## src/rtl/ndev_pkg.sv

```systemverilog
// Shared constants and types for the NDEV_LED debug bus decoder.
//   START_PREV / SER_MARK : the 0x0F -> 0x8F pair that opens a serial session;
//                           SER_MARK alone terminates a serial byte.
//   WIN_A / WIN_B         : boot "winner" codes that set win_seen.
//   is_clear_code()       : codes that clear win_seen.
//   state_e               : decoder mode, RAW capture or bit-serial.
package ndev_pkg;

  localparam logic [7:0] START_PREV = 8'h0F;
  localparam logic [7:0] SER_MARK   = 8'h8F;
  localparam logic [7:0] WIN_A      = 8'h88;
  localparam logic [7:0] WIN_B      = 8'h25;

  typedef enum logic {
    RAW,
    SERIAL
  } state_e;

  function automatic logic is_win_code(input logic [7:0] v);
    return (v == WIN_A) || (v == WIN_B);
  endfunction

  function automatic logic is_clear_code(input logic [7:0] v);
    return v inside {8'hC3, 8'hDA, 8'hE1, 8'h0D, 8'h1D};
  endfunction

endpackage

```

## src/rtl/byte_fifo.sv

```systemverilog
// First-word-fall-through byte FIFO.
//   CLK, RST : clock, synchronous active-high reset (empties the FIFO)
//   push     : write wdata this cycle; dropped (drop=1) when full with no pop
//   pop      : consume rdata this cycle; ignored when empty
//   rdata    : current head byte, valid while !empty
//   full, empty, level : occupancy status
//   drop     : a push is being lost this cycle
module byte_fifo #(
  parameter int unsigned DEPTH = 16
) (
  input  logic                     CLK,
  input  logic                     RST,
  input  logic                     push,
  input  logic [7:0]               wdata,
  input  logic                     pop,
  output logic [7:0]               rdata,
  output logic                     full,
  output logic                     empty,
  output logic                     drop,
  output logic [$clog2(DEPTH):0]   level
);

  localparam int unsigned AW = $clog2(DEPTH);
  localparam logic [AW:0] DepthW = (AW+1)'(DEPTH);
  localparam logic [AW:0] One    = (AW+1)'(1);

  // Pointers carry one extra wrap bit so full and empty are distinguishable.
  logic [AW:0] wptr_q, rptr_q;
  logic [7:0]  mem_q [DEPTH];
  logic        push_ok, pop_ok;

  assign level   = wptr_q - rptr_q;
  assign empty   = (wptr_q == rptr_q);
  assign full    = (level == DepthW);
  assign pop_ok  = pop && !empty;
  // A pop in the same cycle frees the slot, so a full FIFO still accepts.
  assign push_ok = push && (!full || pop_ok);
  assign drop    = push && !push_ok;
  assign rdata   = mem_q[rptr_q[AW-1:0]];

  always_ff @(posedge CLK) begin
    if (RST) begin
      wptr_q <= '0;
      rptr_q <= '0;
    end else begin
      if (push_ok) wptr_q <= wptr_q + One;
      if (pop_ok)  rptr_q <= rptr_q + One;
    end
  end

  always_ff @(posedge CLK) begin
    if (push_ok) mem_q[wptr_q[AW-1:0]] <= wdata;
  end

endmodule

```

## src/rtl/ndev_debug_decoder.sv

```systemverilog
// Capture stage for the 8-bit NDEV_LED debug GPIO bus, feeding the UART byte loader.
//   CLK, RST    : 12 MHz clock, synchronous active-high reset
//   dbg_in      : raw asynchronous debug pins
//   freeze      : hold off change capture and force RAW mode
//   out_valid/out_data/out_ready : FIFO head handshake towards uart_tx
//   serial_mode : decoder is in the bit-serial sub-protocol
//   win_seen    : sticky boot-winner flag (cleared by the clear codes)
//   overflow    : sticky, a byte was dropped on a full FIFO
//   fifo_level  : current FIFO occupancy
module ndev_debug_decoder
  import ndev_pkg::*;
#(
  parameter int unsigned FIFO_DEPTH     = 16,
  parameter logic [23:0] SERIAL_TIMEOUT = 24'd1_200_000
) (
  input  logic                          CLK,
  input  logic                          RST,
  input  logic [7:0]                    dbg_in,
  input  logic                          freeze,
  output logic                          out_valid,
  output logic [7:0]                    out_data,
  input  logic                          out_ready,
  output logic                          serial_mode,
  output logic                          win_seen,
  output logic                          overflow,
  output logic [$clog2(FIFO_DEPTH):0]   fifo_level
);

  logic [7:0]  sync_q, sample_q, last_q, last_d;
  state_e      state_q, state_d;
  logic [3:0]  bit_cnt_q, bit_cnt_d;
  logic [7:0]  shreg_q, shreg_d;
  logic [23:0] tmo_q, tmo_d;
  logic        win_q, win_d;
  logic        ovf_q;

  logic        evt, data_bit;
  logic        push;
  logic [7:0]  push_data;
  logic        fifo_empty, fifo_full, fifo_drop, pop;

  assign evt      = (sample_q != last_q) && !freeze;
  // Data bit: bit7 rising with only bit0 possibly set alongside it.
  assign data_bit = !last_q[7] && sample_q[7] && (sample_q[6:1] == 6'd0);

  always_comb begin
    state_d   = state_q;
    last_d    = last_q;
    bit_cnt_d = bit_cnt_q;
    shreg_d   = shreg_q;
    tmo_d     = tmo_q;
    win_d     = win_q;
    push      = 1'b0;
    push_data = sample_q;

    if (evt) last_d = sample_q;

    unique case (state_q)
      RAW: begin
        tmo_d = '0;
        if (evt) begin
          push = 1'b1;
          if (is_win_code(sample_q)) begin
            win_d = 1'b1;
          end else if (is_clear_code(sample_q)) begin
            win_d = 1'b0;
          end
          if ((sample_q == SER_MARK) && (last_q == START_PREV)) begin
            state_d   = SERIAL;
            bit_cnt_d = '0;
            shreg_d   = '0;
          end
        end
      end
      SERIAL: begin
        if (freeze) begin
          state_d   = RAW;
          bit_cnt_d = '0;
          shreg_d   = '0;
          tmo_d     = '0;
        end else if (evt) begin
          tmo_d = '0;
          if (data_bit) begin
            // Bits beyond the eighth are ignored until the terminator.
            if (bit_cnt_q < 4'd8) begin
              shreg_d   = {shreg_q[6:0], sample_q[0]};
              bit_cnt_d = bit_cnt_q + 4'd1;
            end
          end else if (sample_q == SER_MARK) begin
            // Short frames are dropped without a trace.
            push      = (bit_cnt_q == 4'd8);
            push_data = shreg_q;
            bit_cnt_d = '0;
            shreg_d   = '0;
          end
        end else if (tmo_q >= SERIAL_TIMEOUT) begin
          state_d   = RAW;
          bit_cnt_d = '0;
          shreg_d   = '0;
          tmo_d     = '0;
        end else begin
          tmo_d = tmo_q + 24'd1;
        end
      end
      default: state_d = RAW;
    endcase
  end

  always_ff @(posedge CLK) begin
    if (RST) begin
      // Synchroniser starts at the idle value so reset does not fake a change.
      sync_q    <= 8'h55;
      sample_q  <= 8'h55;
      last_q    <= 8'h55;
      state_q   <= RAW;
      bit_cnt_q <= '0;
      shreg_q   <= '0;
      tmo_q     <= '0;
      win_q     <= 1'b0;
      ovf_q     <= 1'b0;
    end else begin
      sync_q    <= dbg_in;
      sample_q  <= sync_q;
      last_q    <= last_d;
      state_q   <= state_d;
      bit_cnt_q <= bit_cnt_d;
      shreg_q   <= shreg_d;
      tmo_q     <= tmo_d;
      win_q     <= win_d;
      if (fifo_drop) ovf_q <= 1'b1;
    end
  end

  assign pop = !fifo_empty && out_ready;

  byte_fifo #(
    .DEPTH (FIFO_DEPTH)
  ) u_fifo (
    .CLK   (CLK),
    .RST   (RST),
    .push  (push),
    .wdata (push_data),
    .pop   (pop),
    .rdata (out_data),
    .full  (fifo_full),
    .empty (fifo_empty),
    .drop  (fifo_drop),
    .level (fifo_level)
  );

  assign out_valid   = !fifo_empty;
  assign serial_mode = (state_q == SERIAL);
  assign win_seen    = win_q;
  assign overflow    = ovf_q;

endmodule

```

## config.mk

```make
export PLATFORM = ihp-sg13g2
export DESIGN_NAME = ndev_debug_decoder
export DESIGN_NICKNAME = d
export VERILOG_FILES = /design/src/rtl/ndev_pkg.sv /design/src/rtl/byte_fifo.sv /design/src/rtl/ndev_debug_decoder.sv
export SDC_FILE = /design/constraint.sdc
export NUM_CORES = 1
export LEC_CHECK = 0
export ABC_AREA = 1
export BUFFER_PORTS_ARGS = -buffer_cell sg13g2_buf_2
export CORE_AREA = 22 22 213 216
export DETAILED_ROUTE_END_ITERATION = 8
export DIE_AREA = 0 0 235 238
export PLACE_DENSITY = 0.77
export SETUP_SLACK_MARGIN = 0.2
export SLEW_MARGIN = 20
export SYNTH_ARGS = -nofsm -noshare
export SYNTH_HDL_FRONTEND = slang
export SYNTH_HIERARCHICAL = 1
export SYNTH_SLANG_ARGS = --single-unit
```

## constraint.sdc

```tcl
create_clock -name CLK -period 1.8 [get_ports CLK]
set_input_delay 0.36 -clock CLK [delete_from_list [all_inputs] [get_ports CLK]]
set_output_delay 0.36 -clock CLK [all_outputs]
set_load 0.1 [all_outputs]
```

* Word level (Yosys, flattened, before mapping)
Memory sizes are Yosys's and may differ from the RTL's. A register that Yosys moved wholly into a read port is not among the register bits.
Index checks and enable logic that the tools add are counted.
** Cells by class
- $add $sub $neg :: 5
- Multiply operators :: 0
- Divide/modulo/power cells :: 0
- Order comparisons :: 2
- Eq/ne operators :: 18
- Shift-type cells :: 0
- Multiplexer cells :: 45
- Bitwise operators :: 1
- Reduce and logical (&&, ||, !) cells :: 20
** Operators with widths (count)
- two-way mux 8 bit :: 13
- two-way mux 24 bit :: 3
- case mux 24 bit (2 select lines) :: 1
- equality test 8 bit (second input constant) :: 5
- two-way mux 4 bit :: 10
- adder 24 x 1 -> 24 bit (second input constant) :: 1
- greater-or-equal comparator 24 x 21 -> 1 bit (second input constant) :: 1
- equality test 8 x 4 -> 1 bit (second input constant) :: 2
- case mux 8 bit (2 select lines) :: 1
- two-way mux 1 bit :: 14
- adder 5 x 1 -> 5 bit (second input constant) :: 2
- equality test 8 x 5 -> 1 bit (second input constant) :: 1
- equality test 8 x 6 -> 1 bit (second input constant) :: 1
- logical AND 1 bit :: 8
- != test 8 bit :: 1
- case mux 4 bit (2 select lines) :: 1
- logical NOT 6 bit :: 1
- equality test 5 bit :: 1
- equality test 5 bit (second input constant) :: 1
- logical NOT 1 bit :: 5
- != test 5 x 3 -> 1 bit (second input constant) :: 1
- != test 5 x 4 -> 1 bit (second input constant) :: 1
- AND reduction 5 bit :: 1
- nonzero test 5 bit :: 1
- 11 further kinds :: 14
** Word-level totals
- Bits in registers :: 73
- Bits in latches :: 0
- RAM bits :: 128
- Bits in read-only memories :: 0
- Input bits :: 12
- Output and inout port bits :: 17
- Logic and storage cells :: 103
- Memories :: 1
** Memories
- u_fifo.mem_q :: words 16, bits a word 8, read ports 1, clocked after memory_dff 1, write ports 1, RTL line byte_fifo.sv:29 : logic [7:0] mem_q [DEPTH];

* Depth between registers and ports, before layout
Gate-level depths: netlist of the first run.
- Word-level depth :: 10
- Mapped depth :: 15
- Depth with buffers taken out :: 14

* Modules after synthesis
The synthesis of the first run kept the hierarchy.
** By module, submodules not included
- byte_fifo :: instances 1, cells an instance 982, area each 14186.6 sq um
- ndev_debug_decoder :: instances 1, cells an instance 379, area each 5842.4 sq um

* Worst setup path after synthesis of the first run
Ideal clock, no wire load.
- Kind :: reg2out
- Start :: register (tool-made name)
- End :: output out_data[2]
- Arrival :: 1.451 ns
- Data required time :: 1.440 ns
- Path slack :: -0.011 ns
- Cell stages (with the launch flop) :: 8
- Buffers on the path :: 2
- Cell sequence :: dfrbpq_1 -> buf_1 -> inv_1 -> buf_1 -> a21oi_1 -> a21oi_1 -> a22oi_1 -> o21ai_1
** RTL lines
- end, declared :: RTL line ndev_debug_decoder.sv:21 : output logic [7:0] out_data,

* Worst setup path in the final report of the first run
- Start :: register sample_q[4]
- End :: register win_q (netlist: win_seen)
** Between the ends
- Cells in the longest elaborated chain, start to end :: 4
- Elaborated cells on any way between the ends :: 14
- Those cells by class :: eq/ne: 8; mux: 1; reduce/logical: 5
** RTL lines
- start, declared :: RTL line ndev_debug_decoder.sv:29 : logic [7:0] sync_q, sample_q, last_q, last_d;
- start signal, assigned :: RTL line ndev_debug_decoder.sv:123 : sample_q <= sync_q;
- equality test 8 bit, or another cell as far along :: RTL line ndev_pkg.sv:24 : return v inside {8'hC3, 8'hDA, 8'hE1, 8'h0D, 8'h1D};
- nonzero test 5 bit or logical OR 1 bit (tied branches) :: RTL line ndev_pkg.sv:24, ndev_pkg.sv:20
- nonzero test 2 bit (no line)
- AND reduction 3 bit (no line)
- end signal, assigned :: RTL line ndev_debug_decoder.sv:129 : win_q <= win_d;
- end, declared :: RTL line ndev_debug_decoder.sv:34 : logic win_q, win_d;
Parallel ways exist; a longest one is shown, timed or not.
A chain may end at the register's enable or synchronous reset.

==> flow_summary.toml, run 1 <==
[outcome]
status = "finished with violations"
violations = "negative setup slack"

[detailed_routing]
detail_route.wl_per_cell_um = 24.7
viasPerCell = 5.69
drtAntennaViolNets = 0
drtPass1Iterations = 5
drcViolationCount = 0
metal3_length_um = 16500
top_layer_used = "Metal5"
routed-wl-metal4_um = 3460
wl_um = 43600
num_vias = 10100
wl_metal2_um = 23400
drt_iter0_markers = 697

[clock_network]
cts_tree = "done"
cts_hold_repair.buffers = 0
cts_buffers = 31
clkLatencyLatePin_ps = 310
clkTransAtPathRegs_ps = 30
cts_max_level = 2
clk_path_buf_depth = 3
cts.sinks = 205
cts-root-buf = "buf_8"

[pwr]
swShare = 0.207
powerDensity_nw_per_um2 = 469
p_int_w = 0.00994
power_frac_comb = 0.153
switchingPower_w = 0.00259
ir_worst_vdd_uv = 8960
p_clk_frac = 0.306
pwr-share-seq = 0.542
leakagePower_nw = 855
finalPower_w = 0.0125

[final_layout]
drive_gt1_frac = 0.341
finalNetCount = 1777
fin_cells = 1766
diodes = 0
fin_util = 0.727
finalInstanceArea_um2 = 26700
syn_to_final_growth_pct = 33.4

[floorplanning]
num_rows = 51
design.core.area_um2 = 36700
die_h_um = 238
die_x_um = 235
tap_cells = 0
initial_core_util = 0.545
die-area_um2 = 55900
io_pins = 29

[place]
dp_cells = 1639
place_area_um2 = 22600
port-buffer-count = 28
gp_congestion = 0.480
place_hpwl_um = 28400

[worst_setup_path]
critPathTopFamily = "buffers and inverters"
crit_required_ps = 1980
crit_path_end_kind = "flop"
worstPathCellList = "nor2_2 -> buf_1 -> buf_2 -> buf_2 -> buf_2 -> buf_1 -> buf_1 -> buf_2 -> buf_2 -> buf_2 -> buf_2 -> buf_1 -> buf_1 -> buf_2 -> buf_2 -> buf_2 -> buf_2 -> buf_2 -> buf_2 -> nand4_1 -> a21oi_1 -> nor3_2 -> o21ai_1 -> a21oi_1"
crit_top_cell = "buf_2"
cpMaxStageDelayCell = "dfrbpq_2"
slowest_delay_ps = 190
arrival_ps = 2330
path_max_fanout = 2
cp-start-kind = "flop"
crit_buf_inv = 18
worst-setup-path-type = "reg -> reg"

[timing]
postLayoutSetupSlackWorst_ps = -347
hold_viol = 0
maxSlewViolCount = 0
slew-limit-headroom = 0.807
fin_skew_ps = 9.44
worst_pin_slew_ps = 485
fmax_mhz = 466
fin_crit_sh = 1.19
rsz0062_at_grt = "true"
drv_fanout = 0
setup_viol = 152
holdWs_ps = 203
post-route-min-period_ps = 2150

[global_routing]
grt_overflow_total = 0
antenna_found_initial = 0
grt_util_all_layers = 0.0967
grt_max_degree = 9
grt_pass1_wl_um = 64400
grt_pass1_vias = 9632

[synth]
yosys_warnings = 4
avgSynthCellArea_um2 = 14.7
syn_area_um2 = 20000
syn_inst = 1360

[flow_run]
drv_cap = 0

[worst_hold_path]
hp-class = "in -> reg"
==> state kept, by name, summed over array words and instances (netlist names), named ones only <==
signal and flops:
sample_q 8, tmo_q 24, shreg_q 8, bit_cnt_q 4
win_seen 1, last_q 8, sync_q 8, u_fifo/rptr_q 5
overflow 1, serial_mode 1, u_fifo/mem_q 128, u_fifo/wptr_q 5
==> final cells by class <==
class	count	area [µm²]
inverter	99	606
sequential	205	10100
timing repair buffer	261	3860
multi-input combinational	959	9250
tie	208	1510
clock buffer	34	1410
fill	1565	10000
==> through the flow <==
step	setup WS (ps)	setup TNS [ps]
floorplan	71.6	0
global placement	40.5	0
detailed placement	-44.8	-1920
CTS	-95.4	-340
global route	-406	-38970
finish	-347	-29700
==> what timing repair did <==
action | in CTS | in global routing
gates resized for setup | 206 | 181
setup endpoints to repair | 153 | 173
pin swaps | 65 | 76
setup buffers | 71 | 22
==> worst reg2reg max path: cells and delay by family (launching register included) <==
| kind | cells | stage delay, ps |
|---|---|---|
| buf+inv | 18 | 1300 |
| compound gates | 3 | 310 |
| simple gates | 3 | 250 |
| flops | 1 | 190 |
==> cells in the final DEF, fill, tap and decap left out, drive strengths merged <==
cell,instances
dfrbpq,205
nand2b,28
nand2,484
nand3b,1
a21oi,66
nand4,21
xor2,2
a21o,1
buf,295
nor4,3
a221oi,1
inv,99
tielo,3
a22oi,4
nor2,91
nor2b,36
nor3,32
tiehi,205
o21ai,57
nand3,103
and2,9
xnor2,20
==> layer usage <==
metal,track usage,up-vias
Metal1,-,5051
Metal2,0.257,4496
Metal3,0.137,492
Metal4,0.00533,13
Metal5,0,-
==> final timing paths <==
check              startpoint          end  slack [ps]  depth (start not counted)
setup / recovery  sample_q[4]     win_seen        -350                         24
hold / removal      dbg_in[5]    sync_q[5]         200                          2
setup reg to reg  sample_q[4]     win_seen        -350                         24
hold reg to reg     sync_q[7]  sample_q[7]         260                          1
==> power by group through the flow <==
stage / Clock [W] / Combinational, W / Sequential, W
final: 0.00383 / 0.00191 / 0.00679
after global routing: 0.00401 / 0.00202 / 0.00681
after CTS: 0.00384 / 0.00176 / 0.00678
after floorplan: 0 / 0.00105 / 0.00677
after detailed placement: 0 / 0.00160 / 0.00683
after global placement: 0 / 0.00158 / 0.00681
Note: power is estimated with default switching activity, not from simulation.
==> run 2, diff against run 1 <==
--- a/config.mk
+++ b/config.mk
@@ -7,10 +7,11 @@
 export LEC_CHECK = 0
 export ABC_AREA = 1
 export BUFFER_PORTS_ARGS = -buffer_cell sg13g2_buf_2
-export CORE_AREA = 22 22 213 216
+export CORE_AREA = 22 22 211 214
+export CTS_BUF_LIST = sg13g2_buf_8
 export DETAILED_ROUTE_END_ITERATION = 8
-export DIE_AREA = 0 0 235 238
-export PLACE_DENSITY = 0.77
+export DIE_AREA = 0 0 233 236
+export PLACE_DENSITY = 0.79
 export SETUP_SLACK_MARGIN = 0.2
 export SLEW_MARGIN = 20
 export SYNTH_ARGS = -nofsm -noshare
==> constraint.sdc (replaced) <==
create_clock -name CLK -period 1.7 [get_ports CLK]
set_input_delay 0.34 -clock CLK [delete_from_list [all_inputs] [get_ports CLK]]
set_output_delay 0.34 -clock CLK [all_outputs]
set_load 0.1 [all_outputs]
==> run 2 against run 1 <==
Against the previous run:
- via count decreased by 1.8%
- maximum frequency increased by 11%
- worst hold slack improved by 18 ps
- final cell count decreased by 0.68%
- power decreased by 5.6%
- clock skew decreased by 0.52 ps
- the flow still finishes with violations (negative setup slack)
- global-route usage decreased by 0.13 points
- sequential share of layout area increased by 1.1 points
==> flow_summary.toml, run 2 (synthesis results as in run 1) <==
[detailed_routing]
viasPerCell = 5.63
drtPass1Iterations = 4
detail_route.wl_per_cell_um = 23.8
num_vias = 9875
wl_um = 41800
drtAntennaViolNets = 0
drt_iter0_markers = 630
drcViolationCount = 0

[pwr]
finalPower_w = 0.0118
powerDensity_nw_per_um2 = 456
leakagePower_nw = 825
ir_worst_vdd_uv = 9190

[clock_network]
cts-root-buf = "buf_8"
clk_path_buf_depth = 3
cts_buffers = 31
cts_tree = "done"
clkTransAtPathRegs_ps = 30
clkLatencyLatePin_ps = 270
cts.sinks = 205
cts_max_level = 2

[flow_run]
drv_cap = 0

[worst_setup_path]
arrival_ps = 2070
cpMaxStageDelayCell = "dfrbpq_2"
slowest_delay_ps = 190
crit_required_ps = 1850
r2r_cells = 22
r2r-start = "sample_q[5]"
crit_top_cell = "buf_2"
rrSetupSlack_ps = -230
worstPathCellList = "nor2_2 -> buf_1 -> buf_1 -> buf_1 -> buf_1 -> buf_1 -> buf_1 -> buf_2 -> buf_2 -> buf_2 -> buf_2 -> buf_2 -> buf_2 -> buf_2 -> buf_2 -> buf_2 -> buf_2 -> nand4_1 -> a21oi_1 -> nor3_2 -> o21ai_1 -> a21oi_2"
path_max_fanout = 3
cp-start-kind = "flop"
crit_path_end_kind = "flop"
rr_endpoint = "win_seen"
worst-setup-path-type = "reg -> reg"

[timing]
hold_viol = 0
maxSlewViolCount = 0
fmax_mhz = 519
fin_skew_ps = 8.93
setup_viol = 154
drv_fanout = 0
post-route-min-period_ps = 1930
slew-limit-headroom = 0.839
fin_crit_sh = 1.13
holdWs_ps = 221
rsz0062_at_grt = "true"
worst_pin_slew_ps = 405
postLayoutSetupSlackWorst_ps = -225

[floorplanning]
die-area_um2 = 55000
die_x_um = 233
io_pins = 29
design.core.area_um2 = 35700
num_rows = 50
die_h_um = 236
tap_cells = 0
initial_core_util = 0.562

[outcome]
violations = "negative setup slack"
status = "finished with violations"

[global_routing]
grt_overflow_total = 0
grt_pass1_wl_um = 62200
grt_use_metal4 = 0.00462
grt_util_metal3 = 0.137
grt_pass1_vias = 9614
antenna_found_initial = 0
grt_max_degree = 9
grt_util_all_layers = 0.0955
grt.busiest_layer = "Metal2"
grtUsagemetal2 = 0.255

[final_layout]
diodes = 0
largest_register_ffs = 128
drive_gt1_frac = 0.326
filler_cell_count = 1466
syn_to_final_growth_pct = 29.5
final_cell_mix = "nand2_2, nand2_1, tiehi, dfrbpq_1, nand3_1"
finalNetCount = 1765
mostFrequentLayoutCell = "nand2_2"

[place]
port-buffer-count = 28
place_hpwl_um = 28500
gp_congestion = 0.489

[worst_hold_path]
whs_path_depth = 2
holdPathEnd = "sync_q[5]"
hp-start = "dbg_in[5]"
hp-class = "in -> reg"
==> run 2: changes by cell type in the layout (fill, tap and decap cells not counted), moves of 3 or more <==
cell / before / now
a21oi_1: 52 / 48
buf_16: 47 / 18
nand2_1: 182 / 214
buf_4: 20 / 23
nand2_2: 302 / 270
buf_8: 65 / 95
buf_2: 73 / 69
a21oi_2: 14 / 18
buf_1: 90 / 78
==> run 2: through the flow <==
stage | TNS [ps] | utilization | worst slack [ps] | area [µm²] | cells
2_1_floorplan | -871 | - | -25.0 | 22100 | 1565
3_3_place_gp | -554 | 0.633 | -43.6 | 22600 | 1642
3_5_place_dp | -3950 | 0.633 | -132 | 22600 | 1642
4_1_cts | -476 | 0.696 | -88.0 | 24800 | 1725
5_1_grt | -35950 | 0.727 | -319 | 25900 | 1754
6_report | -21640 | 0.727 | -225 | 25900 | 1754
==> run 2: layer usage <==
metal   wire [µm]  vias up
Metal2      22400     4387
Metal4       3270        9
Metal3      16100      439
Metal5         53        -
Metal1          -     5040
==> run 2: cell type report <==
type | count | area (µm²) | share of cell area
repair buffers | 249 | 3780 | 0.146
tie cells | 208 | 1510 | 0.0582
inverters | 99 | 624 | 0.0241
multi-input cells | 959 | 9160 | 0.353
clock buffers | 34 | 802 | 0.0309
flip-flops and latches | 205 | 10100 | 0.388
==> run 2: worst max-delay path, delay by kind of cell, from the launching register on <==
kind	cells	cell delay [ps]
AOI/OAI and AO/OA	3	330
buffers and inverters	16	1100
DFF	1	190
and+or+nand+nor	3	190
==> run 2: timing repair <==
| item | 4_1_cts | 5_1_grt |
|---|---|---|
| setup buffers | 49 | 29 |
| hold buffers | 0 | 0 |
| gates cloned | 0 | 0 |
| resized for setup | 211 | 155 |
| setup endpoints to repair | 149 | 177 |
| pin swaps | 53 | 76 |
| endpoints found under the hold margin | 0 | 0 |
==> run 2: power by group <==
part	internal, W	switching (W)
combinational	0.000848	0.00115
sequential	0.00701	0.000156
clock	0.00147	0.00120
total	0.00933	0.00251
==> run 2: worst max-delay path by stage <==
stage,slack [ps],depth (start not counted),end,start
floorplan,-30,14,u_fifo/mem_q[8][0],u_fifo/wptr_q[3]
global placement,-40,13,u_fifo/mem_q[1][5],sample_q[4]
detailed placement,-130,13,u_fifo/mem_q[1][0],sample_q[4]
CTS,-90,10,out_data[0],flop
global route,-320,15,u_fifo/mem_q[11][7],sample_q[5]
finish,-230,22,win_seen,sample_q[5]
==> run 3, diff against run 2 <==
--- a/config.mk
+++ b/config.mk
@@ -7,11 +7,11 @@
 export LEC_CHECK = 0
 export ABC_AREA = 1
 export BUFFER_PORTS_ARGS = -buffer_cell sg13g2_buf_2
-export CORE_AREA = 22 22 211 214
+export CORE_AREA = 22 22 228 231
 export CTS_BUF_LIST = sg13g2_buf_8
 export DETAILED_ROUTE_END_ITERATION = 8
-export DIE_AREA = 0 0 233 236
-export PLACE_DENSITY = 0.79
+export DIE_AREA = 0 0 250 253
+export PLACE_DENSITY = 0.68
 export SETUP_SLACK_MARGIN = 0.2
 export SLEW_MARGIN = 20
 export SYNTH_ARGS = -nofsm -noshare
==> run 3 against run 2 <==
Against the previous run:
- the flow still finishes with violations (negative setup slack)
- largest power group unchanged
- utilization shrank 11 points
- final cell count grew 0.57%
- final area grew 1.5%
- critical path depth grew 1
- worst setup slack lost 55 ps
- sequential share of layout area shrank 0.56 points
- non-clock buffer count grew 10
- critical path type unchanged
- critical endpoint unchanged
- worst hold slack lost 2.8 ps
- maximum frequency shrank 2.8%
==> flow_summary.toml, run 3 (synthesis results as in run 1) <==
[final_layout]
drive_gt1_frac = 0.341
largest_register_ffs = 128
finalNetCount = 1775
diodes = 0
syn_to_final_growth_pct = 31.4
fin_util = 0.615
fin_cells = 1764
final_cell_mix = "nand2_2, tiehi, dfrbpq_1, nand2_1, nand3_1"
mostFrequentLayoutCell = "nand2_2"

[timing]
rsz0062_at_grt = "true"
worst_pin_slew_ps = 397
post-route-min-period_ps = 1980
hold_viol = 0
drv_fanout = 0
setup_viol = 143
fin_crit_sh = 1.17
holdWs_ps = 218
fin_skew_ps = 9.06
slew-limit-headroom = 0.842
fmax_mhz = 505
tns_ps = -16090
postLayoutSetupSlackWorst_ps = -281
maxSlewViolCount = 0

[worst_setup_path]
critPathTopFamily = "buffers and inverters"
slowest_delay_ps = 190
worstPathCellList = "nor2_2 -> buf_1 -> buf_1 -> buf_1 -> buf_1 -> buf_1 -> buf_1 -> buf_1 -> buf_1 -> buf_1 -> buf_1 -> buf_1 -> buf_1 -> buf_1 -> buf_1 -> buf_1 -> buf_1 -> buf_1 -> nand4_1 -> a21oi_1 -> nor3_1 -> o21ai_1 -> a21oi_1"
crit_required_ps = 1850
crit_path_end_kind = "flop"
crit_top_cell = "buf_1"
cpMaxStageDelayCell = "dfrbpq_2"
crit_buf_inv = 17
cp-start-kind = "flop"
arrival_ps = 2130
path_max_fanout = 2
worst-setup-path-type = "reg -> reg"

[flow_run]
drv_cap = 0

[floorplanning]
die-area_um2 = 63300
die_x_um = 250
design.core.area_um2 = 42800
initial_core_util = 0.468
tap_cells = 0
die_h_um = 253
num_rows = 55
io_pins = 29

[detailed_routing]
wl_um = 40000
drtPass1Iterations = 4
viasPerCell = 5.39
wl_metal2_um = 22300
drcViolationCount = 0
drt_iter0_markers = 618
routed-wl-metal4_um = 1730
metal3_length_um = 16000
drtAntennaViolNets = 0
detail_route.wl_per_cell_um = 22.7
num_vias = 9506

[place]
gp_congestion = 0.487
dp_cells = 1655
port-buffer-count = 28
place_hpwl_um = 28900

[pwr]
powerDensity_nw_per_um2 = 450
power_frac_comb = 0.171
finalPower_w = 0.0119
ir_worst_vdd_uv = 21400
swShare = 0.210
p_clk_frac = 0.224
leakagePower_nw = 1220
switchingPower_w = 0.00249
pwr-share-seq = 0.605
p_int_w = 0.00937

[clock_network]
cts_hold_repair.buffers = 0
cts_tree = "done"
cts_buffers = 31
clkLatencyLatePin_ps = 270
cts-root-buf = "buf_8"
clkTransAtPathRegs_ps = 30
cts_max_level = 2
cts.sinks = 205
clk_path_buf_depth = 3

[global_routing]
grt_util_all_layers = 0.0805
grt_pass1_wl_um = 60500
antenna_found_initial = 0
grt_pass1_vias = 9308
grt_overflow_total = 0
grt_max_degree = 9

[outcome]
violations = "negative setup slack"
status = "finished with violations"

[worst_hold_path]
hp-class = "in -> reg"
[run 3: final timing paths]
| kind | from | endpoint | slack (ps) | cells after the start |
|---|---|---|---|---|
| worst min register to register | sync_q[3] | sample_q[3] | 260 | 1 |
| worst max register to register | sample_q[5] | win_seen | -280 | 23 |
| worst max-delay path | sample_q[5] | win_seen | -280 | 23 |
| worst min-delay path | dbg_in[3] | sync_q[3] | 220 | 2 |
[run 3: layout make-up]
type	count	area (µm²)
Fill cell	2205	16500
Sequential cell	205	10100
Multi-Input combinational cell	959	9340
Timing Repair Buffer	259	3970
Tie cell	208	1510
Clock buffer	34	802
Inverter	99	633
[run 3: repair_timing]
action / CTS / global route
gates cloned: 0 / 0
pin swaps: 88 / 89
endpoints found under the setup margin: 169 / 179
resized for setup: 221 / 149
setup buffers: 36 / 39
[run 3: worst register-to-register path, stage delays in order (launching register included)]
cell and delay [ps]:
dfrbpq_2 190, nor2_2 70, buf_1 80, buf_1 70
buf_1 70, buf_1 60, buf_1 60, buf_1 60
buf_1 60, buf_1 70, buf_1 70, buf_1 70
buf_1 80, buf_1 70, buf_1 70, buf_1 80
buf_1 80, buf_1 80, buf_1 70, nand4_1 90
a21oi_1 80, nor3_1 60, o21ai_1 100, a21oi_1 80
[run 3: routing by layer]
layer | global-route usage | part of all wire | up-vias
Metal5 | 0 | 0 | -
Metal3 | 0.121 | 0.40 | 302
Metal1 | - | - | 5052
Metal2 | 0.210 | 0.56 | 4152
Metal4 | 0.000411 | 0.043 | 0
[run 3: per-stage QoR]
step                setup slack [ps]  cell area [µm²]
floorplan                      -25.0            22100
global placement               -28.6            22800
detailed placement             -58.3            22800
CTS                             -131            25000
global route                    -375            26300
finish                          -281            26300
[run 3: power by group through the flow]
stage          Sequential, W  Clock, W  Combinational, W
2_1_floorplan        0.00717         0           0.00112
3_3_place_gp         0.00721         0           0.00173
3_5_place_dp         0.00722         0           0.00175
4_1_cts              0.00717   0.00271           0.00190
5_1_grt              0.00720   0.00288           0.00216
6_report             0.00717   0.00265           0.00203
